**config.mk**
```make
export PLATFORM = asap7
export DESIGN_NAME = batamateur_sequencer
export DESIGN_NICKNAME = d
export VERILOG_FILES = /design/src/rtl/batamateur_sequencer.sv
export SDC_FILE = /design/constraint.sdc
export NUM_CORES = 1
export LEC_CHECK = 0
export BUFFER_PORTS_ARGS = -buffer_cell BUFx2_ASAP7_75t_R
export CORE_ASPECT_RATIO = 2
export CORE_MARGIN = 0.5
export CORE_UTILIZATION = 30
export CORNER = BC
export DETAILED_ROUTE_END_ITERATION = 8
export PLACE_DENSITY = 0.54
export SLEW_MARGIN = 20
export SYNTH_ARGS = -nofsm -noshare
export SYNTH_HDL_FRONTEND = slang
export SYNTH_SLANG_ARGS = --single-unit
```
**constraint.sdc**
```tcl
# times in ps, capacitances in fF
create_clock -name CLK -period 370 [get_ports CLK]
set_input_delay 18.5 -clock CLK [delete_from_list [all_inputs] [get_ports CLK]]
set_output_delay 18.5 -clock CLK [all_outputs]
set_load 5 [all_outputs]
```
**src/rtl/batamateur_sequencer.sv**
```systemverilog
// batamateur_sequencer: microcode sequencer for the BatAmateur CPU.
// Fetches a 16-bit instruction and decodes it into bus strobes for the PC, MAR,
// RAM, IR, ALU and a register file of NUM_REGS entries. Outputs are a
// combinational function of state, INSTR and ALU_FLAGS.
// Optional feature: define BATAMATEUR_MEM_WAIT_EN to make every RAM-enabled
// state wait for MEM_RDY.
module batamateur_sequencer #(
  parameter int unsigned NUM_REGS = 8,
  parameter int unsigned ALU_OP_W = 5
) (
  input  logic                CLK,
  input  logic                RST,
  input  logic [15:0]         INSTR,
  input  logic [1:0]          ALU_FLAGS,
  input  logic                MEM_RDY,
  output logic                PC_INC,
  output logic                PC_RW,
  output logic                PC_EN,
  output logic                MAR_LOAD,
  output logic                MAR_EN,
  output logic                RAM_RW,
  output logic                RAM_EN,
  output logic                IR_LOAD,
  output logic                IR_EN,
  output logic [NUM_REGS-1:0] REGS_INC,
  output logic [NUM_REGS-1:0] REGS_RW,
  output logic [NUM_REGS-1:0] REGS_EN,
  output logic                ALU_EN,
  output logic [ALU_OP_W-1:0] ALU_OP,
  output logic                HALTED
);

  typedef enum logic [2:0] {
    S_T0   = 3'd0,
    S_T1   = 3'd1,
    S_T2   = 3'd2,
    S_T3   = 3'd3,
    S_T4   = 3'd4,
    S_HALT = 3'd5
  } state_e;

  localparam logic [4:0] OPC_MOV  = 5'b11111;
  localparam logic [4:0] OPC_INC  = 5'b11110;
  localparam logic [4:0] OPC_HALT = 5'b11101;

  state_e state_q, state_d;

  // One-hot register select; indices at or above NUM_REGS select nothing.
  function automatic logic [NUM_REGS-1:0] reg_oh(input logic [2:0] idx);
    logic [NUM_REGS-1:0] v;
    v = '0;
    for (int unsigned i = 0; i < NUM_REGS; i++) begin
      if (idx == 3'(i)) v[i] = 1'b1;
    end
    return v;
  endfunction

  // Instruction field decode. The 0111 register-op space takes precedence
  // over the jump decode that would otherwise also match INSTR[14]=1.
  logic       is_reg, is_mov, is_inc, is_halt, is_alu, is_jmp, is_ls;
  logic       indirect, is_store, jmp_take;
  logic [4:0] opc;
  logic [2:0] dst, src, ls_reg;

  assign opc      = INSTR[11:7];
  assign dst      = INSTR[5:3];
  assign src      = INSTR[2:0];
  assign ls_reg   = {2'b00, INSTR[12]};
  assign indirect = INSTR[15];
  assign is_store = INSTR[13];
  assign is_reg   = (INSTR[15:12] == 4'b0111);
  assign is_mov   = is_reg && (opc == OPC_MOV);
  assign is_inc   = is_reg && (opc == OPC_INC);
  assign is_halt  = is_reg && (opc == OPC_HALT);
  assign is_alu   = is_reg && !is_mov && !is_inc && !is_halt;
  assign is_jmp   = !is_reg && INSTR[14];
  assign is_ls    = !INSTR[14];

  // Branch condition, evaluated live in whichever cycle decides the jump.
  always_comb begin
    jmp_take = 1'b0;
    case (INSTR[13:12])
      2'b00:   jmp_take = 1'b1;
      2'b01:   jmp_take = ALU_FLAGS[0];
      2'b10:   jmp_take = !ALU_FLAGS[0];
      default: jmp_take = ALU_FLAGS[1];
    endcase
  end

  // State register.
  always_ff @(posedge CLK) begin
    if (RST) state_q <= S_T0;
    else     state_q <= state_d;
  end

  // Next-state and strobe decode.
  always_comb begin
    PC_INC   = 1'b0;
    PC_RW    = 1'b1;
    PC_EN    = 1'b0;
    MAR_LOAD = 1'b0;
    MAR_EN   = 1'b1;
    RAM_RW   = 1'b1;
    RAM_EN   = 1'b0;
    IR_LOAD  = 1'b0;
    IR_EN    = 1'b0;
    REGS_INC = '0;
    REGS_RW  = '1;
    REGS_EN  = '0;
    ALU_EN   = 1'b0;
    ALU_OP   = '0;
    HALTED   = 1'b0;
    state_d  = state_q;

    case (state_q)
      S_T0: begin
        PC_EN    = 1'b1;
        MAR_LOAD = 1'b1;
        state_d  = S_T1;
      end
      S_T1: begin
        RAM_EN  = 1'b1;
        IR_LOAD = 1'b1;
        IR_EN   = 1'b1;
        PC_INC  = 1'b1;
        state_d = S_T2;
      end
      S_T2: begin
        state_d = S_T0;
        if (is_mov) begin
          REGS_EN = reg_oh(src) | reg_oh(dst);
          REGS_RW = ~reg_oh(dst);
        end else if (is_inc) begin
          REGS_INC = reg_oh(dst);
          REGS_RW  = ~reg_oh(dst);
        end else if (is_halt) begin
          state_d = S_HALT;
        end else if (is_alu) begin
          if (dst != 3'd0) begin
            REGS_EN = reg_oh(dst) | reg_oh(3'd0);
            REGS_RW = ~reg_oh(3'd0);
          end
          state_d = S_T3;
        end else if (is_jmp && !indirect) begin
          if (jmp_take) begin
            IR_EN = 1'b1;
            PC_EN = 1'b1;
            PC_RW = 1'b0;
          end else begin
            PC_INC = 1'b1;
          end
        end else begin
          // Indirect jump and all load/store forms latch the operand address.
          IR_EN    = 1'b1;
          MAR_LOAD = 1'b1;
          state_d  = S_T3;
        end
      end
      S_T3: begin
        state_d = S_T0;
        if (is_alu) begin
          if (src != 3'd1) begin
            REGS_EN = reg_oh(src) | reg_oh(3'd1);
            REGS_RW = ~reg_oh(3'd1);
          end
          state_d = S_T4;
        end else if (is_jmp && indirect) begin
          if (jmp_take) begin
            RAM_EN = 1'b1;
            PC_EN  = 1'b1;
            PC_RW  = 1'b0;
          end else begin
            PC_INC = 1'b1;
          end
        end else if (is_ls && indirect) begin
          RAM_EN   = 1'b1;
          MAR_LOAD = 1'b1;
          state_d  = S_T4;
        end else if (is_ls) begin
          RAM_EN = 1'b1;
          if (is_store) begin
            REGS_EN = reg_oh(ls_reg);
            RAM_RW  = 1'b0;
          end else begin
            REGS_EN = reg_oh(ls_reg);
            REGS_RW = ~reg_oh(ls_reg);
          end
        end
      end
      S_T4: begin
        state_d = S_T0;
        if (is_alu) begin
          ALU_EN  = 1'b1;
          ALU_OP  = ALU_OP_W'(opc);
          REGS_EN = reg_oh(INSTR[6] ? 3'd0 : 3'd1);
          REGS_RW = ~REGS_EN;
        end else if (is_ls) begin
          RAM_EN = 1'b1;
          if (is_store) begin
            REGS_EN = reg_oh(ls_reg);
            RAM_RW  = 1'b0;
          end else begin
            REGS_EN = reg_oh(ls_reg);
            REGS_RW = ~reg_oh(ls_reg);
          end
        end
      end
      S_HALT: begin
        HALTED  = 1'b1;
        state_d = S_HALT;
      end
      default: state_d = S_T0;
    endcase

`ifdef BATAMATEUR_MEM_WAIT_EN
    // Hold any RAM cycle until the memory is ready; one-shots fire only once.
    if (RAM_EN && !MEM_RDY) begin
      state_d  = state_q;
      PC_INC   = 1'b0;
      REGS_INC = '0;
    end
`endif

    // Reset forces idle strobes and aborts the instruction in flight.
    if (RST) begin
      PC_INC   = 1'b0;
      PC_RW    = 1'b1;
      PC_EN    = 1'b0;
      MAR_LOAD = 1'b0;
      MAR_EN   = 1'b1;
      RAM_RW   = 1'b1;
      RAM_EN   = 1'b0;
      IR_LOAD  = 1'b0;
      IR_EN    = 1'b0;
      REGS_INC = '0;
      REGS_RW  = '1;
      REGS_EN  = '0;
      ALU_EN   = 1'b0;
      ALU_OP   = '0;
      HALTED   = 1'b0;
      state_d  = S_T0;
    end
  end

`ifndef BATAMATEUR_MEM_WAIT_EN
  // MEM_RDY has no effect without the wait feature.
  logic unused_mem_rdy;
  assign unused_mem_rdy = MEM_RDY;
`endif

endmodule
```
==> flow_summary.yaml, run 1 <==
placed_design:
  dpl.hpwl_um: 387
  gp_congestion: 0.509
  dp_slack_ps: 128
  dp.cells: 311
  port_buffers: 58
timing:
  tightest_slew_ps: 63.8
  finalCritPeriodShare_pct: 75.4
  finClkSkew_ps: 0.450
  hold_viol_final: 0
  finalMaxSlewViolations: 0
  max_freq_ghz: 3.59
  fin_ws_ps: 91.1
  slew_headroom_pct: 80.1
  grt_setup_unrepaired: "false"
  min_period_ps: 279
  setup_tns_ps: 0
  finalSetupViolations: 0
global_route:
  grt_pass1_vias: 1819
  grt_pass1_wl_um: 789
  grtUsageTotal_pct: 7.66
  grt_overflow: 0
  grt_max_degree: 13
floorplanning:
  dieArea_sq_um: 77.5
  num_rows: 40
  fp.dieH_um: 12.0
  core_area_sq_um: 58.3
  die_w_um: 6.48
  ios: 61
  initial_core_util_pct: 30.9
clocking:
  cts.path.max_buffers: 2
  postCtsHoldBufs: 0
  cts_setup_buffers: 0
  insertion_delay_ps: 33
  htreeDepth: 1
  cts_resized: 0
  cts_made_buffers: 3
  cts_root_buffer: "BUFx4"
  clk_pin_slew_ps: 8
  cts_tree: "done"
  numClockSinks: 3
power_and_ir_drop:
  ir_drop_mv: 2.77
  total_power_uw: 114
  p_per_area_nw_per_um2: 4800
  power_leakage_uw: 0.0157
final_layout:
  area_growth_pct: 31.5
  top_register: "state_q"
  fin_nets: 257
  regArea_sq_um: 0.875
  multi_input_area_sq_um: 14.7
  largest_register_ff_count: 3
  nFillCells: 353
  instances_no_fill: 315
  drive_above_1_share_pct: 47.2
  largestRegisters: "state_q (3)"
  diodes: 0
  utilization_pct: 40.6
logic_synthesis:
  ys_ff_latch: 3
  synth-simple-area-share_pct: 48.9
  synth_nets: 208
  yosys.area.top_type: "AND2x2"
  synth_area_sq_um: 18.0
  yosys-top-cells-area: "AND2x2, AND3x1, AO32x1, OA21x2, INVx1"
  synth.avg_cell_area_sq_um: 0.0964
  ys_types: 32
  synth_fa_ha_area_share_pct: 0
  synth_top_area_share_pct: 11.7
  yosys_warnings: 1
  synth_comb_area_leader: "simple AND/OR/NAND/NOR gates"
  synth_flop_cell: "DFFHQNx1"
  synthArstFlopShare_pct: 0
  synth-compound-area-share_pct: 32.0
  yosysSeqAreaShare_pct: 4.85
  synthCells: 187
  synth_xor_xnor_area_share_pct: 0.890
setup_path:
  start_kind: "flip-flop"
  cp.arrival_ps: 260
  crit_fanout: 10
  end_kind: "primary output"
  criticalPathCategory: "reg2out"
  cp.required_ps: 352
routing:
  m2Wirelength_um: 179
  dr_wl_m3_um: 249
  drtPass1Iterations: 4
  vias: 1934
  drtIter0Drc: 48
  avgRoutedWirePerCell_um: 1.54
  antenna_left: 0
  viasPerCell: 6.14
  wl_m4_um: 39
  drc: 0
  wirelength_um: 486
flow_run:
  cap_violations: 0
hold_path:
  min_path_type: "in2reg"
outcome:
  status: "complete, no violations"
[worst max-delay path, cell delays in order (launching register included)]
cell      delay (ps)
DFFHQNx1          50
INVx1             26
AND3x1            42
AND2x4            22
AND5x2            37
AND4x2            27
BUFx2             19
[synthesized netlist by cell type, types with 4 or more instances]
cell type  number
OA21x2         11
INVx1          24
AO21x1          9
NOR2x1          6
OA211x2         4
AO32x1         15
AND2x2         24
AND4x1          5
NAND2x1        10
AND3x1         24
OR3x1          11
OR4x1           4
BUFx2           9
[where the power goes]
part	leakage [uW]	internal [uW]	total [uW]	switching, uW
clock network	0.000272	22.6	29.3	6.69
registers	0.000485	14.6	17.8	3.20
logic	0.0149	28.2	66.7	38.5
total	0.0157	65.3	114	48.4
[cells in the final DEF, fill, tap and decap left out, types with 3 or more instances in the layout]
master	synthesis	routed
NAND2x1	10	10
OAI21x1	3	3
OA211x2	4	4
AND3x1	24	24
NOR2x1	6	6
BUFx2	9	59
DFFHQNx1	3	3
OA21x2	11	11
INVx1	24	24
AO32x1	15	15
OR4x1	4	4
AND2x2	24	24
OR3x1	11	11
AOI211x1	3	3
BUFx4	0	3
AND4x1	5	5
AO21x1	9	9
AND2x4	3	3
[metal layers]
layer	vias up	share of wire, %	track usage, %
M7	-	0	0
M6	0	0	0
M5	0	3.5	2.06
M4	28	8.0	1.63
M3	140	51	16.4
M2	989	37	16.8
M1	777	-	-
[kinds of logic (layout without fill, tap and decap cells)]
family,Yosys count,in the layout
xor gates and xnor gates,1,1
buffers and inverters,39,87
other,1,1
DFF,3,3
AOI/OAI and AO/OA,50,50
and+or+nand+nor,93,93
[final cells by class]
class                           count  share of cell area [%]
Clock buffer                        4                    1.60
Inverter                           25                    4.68
Multi-Input combinational cell    144                    62.2
Sequential cell                     3                    3.69
Tap cell                           80                    9.85
Tie cell                            1                   0.185
Timing Repair Buffer               58                    17.8
[path summary, 6_finish.rpt]
| path | from | end | slack, ps | cells past startpoint |
|---|---|---|---|---|
| setup / recovery | state_q[1]$_SDFF_PP0_ | REGS_INC[6] | 91 | 6 |
| hold / removal | INSTR[15] | state_q[2]$_SDFF_PP0_ | 41 | 4 |
| setup reg to reg | state_q[0]$_SDFF_PP0_ | state_q[2]$_SDFF_PP0_ | 181 | 5 |
| hold reg to reg | state_q[2]$_SDFF_PP0_ | state_q[1]$_SDFF_PP0_ | 78 | 2 |
[per-stage QoR]
step	area, sq um	hold slack (ps)
floorplan	18.0	56.0
global placement	23.3	75.4
detailed placement	23.3	75.4
CTS	23.7	40.5
global route	23.7	41.9
finish	23.7	40.9
Note: power is estimated with default switching activity, not from simulation.
==> run 2, diff against run 1 <==
- ABC_AREA: default -> 1
- clock period: 370 -> 280 ps (I/O delays scaled with it)
==> flow_summary.yaml, run 2 <==
outcome:
  status: "complete, no violations"
logic_synthesis:
  synth-simple-area-share_pct: 56.0
  synth_nets: 225
  yosys-top-cells-area: "AND3x1, NAND2x1, AOI21x1, AO21x1, NOR2x1"
  yosys.area.top_type: "AND3x1"
  synth_area_sq_um: 19.2
  ys_ff_latch: 3
  synth_comb_area_leader: "simple AND/OR/NAND/NOR gates"
  synth-compound-area-share_pct: 27.8
  yosys_warnings: 1
  synth.avg_cell_area_sq_um: 0.0940
  yosysMostFrequentCell: "AND3x1"
  synth_common_cells: "AND3x1, INVx1, NAND2x1"
  synth_xor_xnor_area_share_pct: 0
  ys_types: 28
  synth_flop_cell: "DFFHQNx1"
  synthArstFlopShare_pct: 0
  synth_fa_ha_area_share_pct: 0
  synthCells: 204
  synth_top_area_share_pct: 14.1
  yosysSeqAreaShare_pct: 4.56
timing:
  min_period_ps: 263
  slew_headroom_pct: 71.7
  finalMaxSlewViolations: 0
  max_freq_ghz: 3.80
  holdWs_ps: 20.4
  finalCritPeriodShare_pct: 94.0
  grt_setup_unrepaired: "false"
  hold_viol_final: 0
  finClkSkew_ps: 0.490
  tightest_slew_ps: 90.5
  finalSetupViolations: 0
  setup_tns_ps: 0
global_route:
  grt_pass1_vias: 1874
  grt_max_degree: 13
  grtUsageTotal_pct: 7.61
  grt_pass1_wl_um: 791
  grt_overflow: 0
power_and_ir_drop:
  p_per_area_nw_per_um2: 6020
  total_power_uw: 155
  power_leakage_uw: 0.0161
  ir_drop_mv: 2.80
final_layout:
  largestRegisters: "state_q (3)"
  largest_register_ff_count: 3
  layout_commonest_cell: "BUFx2"
  multi_input_area_sq_um: 16.1
  diodes: 0
  area_growth_pct: 34.2
  nFillCells: 385
  regArea_sq_um: 0.875
  fin_nets: 283
  top_register: "state_q"
  final_cell_mix: "BUFx2, AND3x1, INVx1, NAND2x1, AO21x1"
  drive_above_1_share_pct: 36.4
clocking:
  cts_tree: "done"
  cts_resized: 0
  cts.path.max_buffers: 2
  insertion_delay_ps: 33
  cts_setup_buffers: 0
  cts_made_buffers: 3
  postCtsHoldBufs: 0
  numClockSinks: 3
  cts_root_buffer: "BUFx4"
  clk_pin_slew_ps: 7
  htreeDepth: 1
floorplanning:
  initial_core_util_pct: 31.1
  fp.dieH_um: 12.3
  core_area_sq_um: 61.6
  dieArea_sq_um: 81.8
  num_rows: 41
  ios: 61
  die_w_um: 6.65
setup_path:
  criticalPathCategory: "reg2out"
  crit_fanout: 12
  end_kind: "primary output"
  cp.required_ps: 266
  ff2ff_setup_slack_ps: 111
  rr_endpoint: "state_q[2]$_SDFF_PP0_"
  start_kind: "flip-flop"
  cp.arrival_ps: 249
  r2r_cells: 6
  worstReg2RegStart: "state_q[0]$_SDFF_PP0_"
routing:
  drc: 0
  wirelength_um: 504
  drtIter0Drc: 30
  vias: 1899
  viasPerCell: 5.54
  avgRoutedWirePerCell_um: 1.47
  drtPass1Iterations: 2
  antenna_left: 0
hold_path:
  hold_end: "state_q[2]$_SDFF_PP0_"
  worstHoldStart: "INSTR[15]"
  min_path_type: "in2reg"
  whs_path_depth: 4
flow_run:
  cap_violations: 0
placed_design:
  dpl.hpwl_um: 454
  port_buffers: 58
  gp_congestion: 0.530
run 2: cell count changes after synthesis, moves of 10 or more:
cell,delta
NAND2x1,+15
NOR2x1,+10
AND2x2,-12
AO32x1,-14
OR3x1,-11
AOI21x1,+15
run 2: worst max-delay path by stage:
stage,slack [ps],endpoint,start
floorplan,82,REGS_RW[2],state_q[0]$_SDFF_PP0_
global placement,53,REGS_RW[0],state_q[0]$_SDFF_PP0_
detailed placement,53,REGS_RW[0],state_q[0]$_SDFF_PP0_
CTS,17,REGS_RW[0],state_q[0]$_SDFF_PP0_
global route,9,REGS_RW[0],state_q[0]$_SDFF_PP0_
finish,17,REGS_RW[0],state_q[0]$_SDFF_PP0_
run 2: cells by family after synthesis:
| kind of cell | Yosys count |
|---|---|
| flip-flops | 3 |
| other | 1 |
| buffers and inverters | 41 |
| AND/OR/NAND/NOR | 108 |
| AO/OA/AOI/OAI | 51 |
run 2: worst max-delay path: stages (launching register included):
cell and delay, ps:
DFFHQNx1 47, INVx1 19, OR3x2 35, INVx1 14
OAI21x1 34, NOR2x1 19, OAI21x1 10, AO21x1 17
BUFx2 19
run 2: per-stage QoR:
step / utilization (%) / area (sq um) / setup WS (ps) / cells
after CTS: 41.8 / 25.7 / 17.0 / 343
final: 41.8 / 25.7 / 16.9 / 343
after floorplan: - / 19.2 / 82.2 / 204
after global placement: 41.2 / 25.4 / 53.3 / 339
after global routing: 41.8 / 25.7 / 9.02 / 343
after detailed placement: 41.2 / 25.4 / 52.8 / 339
run 2: routing by layer:
layer | routed length, um | GRT usage (%) | vias to the layer above
M6 | 0 | 0 | 0
M7 | 0 | 0 | -
M5 | 24 | 2.45 | 0
M3 | 314 | 20.3 | 90
M4 | 23 | 0.690 | 37
M2 | 141 | 11.9 | 980
M1 | - | - | 792
run 2: final cells by class:
class	count	area share (%)
well taps	82	9.29
inverters	36	6.80
flip-flops and latches	3	3.40
repair buffers	58	16.4
clock buffers	4	1.47
multi-input cells	159	62.4
tie cells	1	0.170
run 2: power breakdown:
| part | internal (uW) | switching (uW) |
|---|---|---|
| sequential | 19.2 | 2.64 |
| clock | 29.9 | 8.37 |
| combinational | 33.8 | 61.1 |
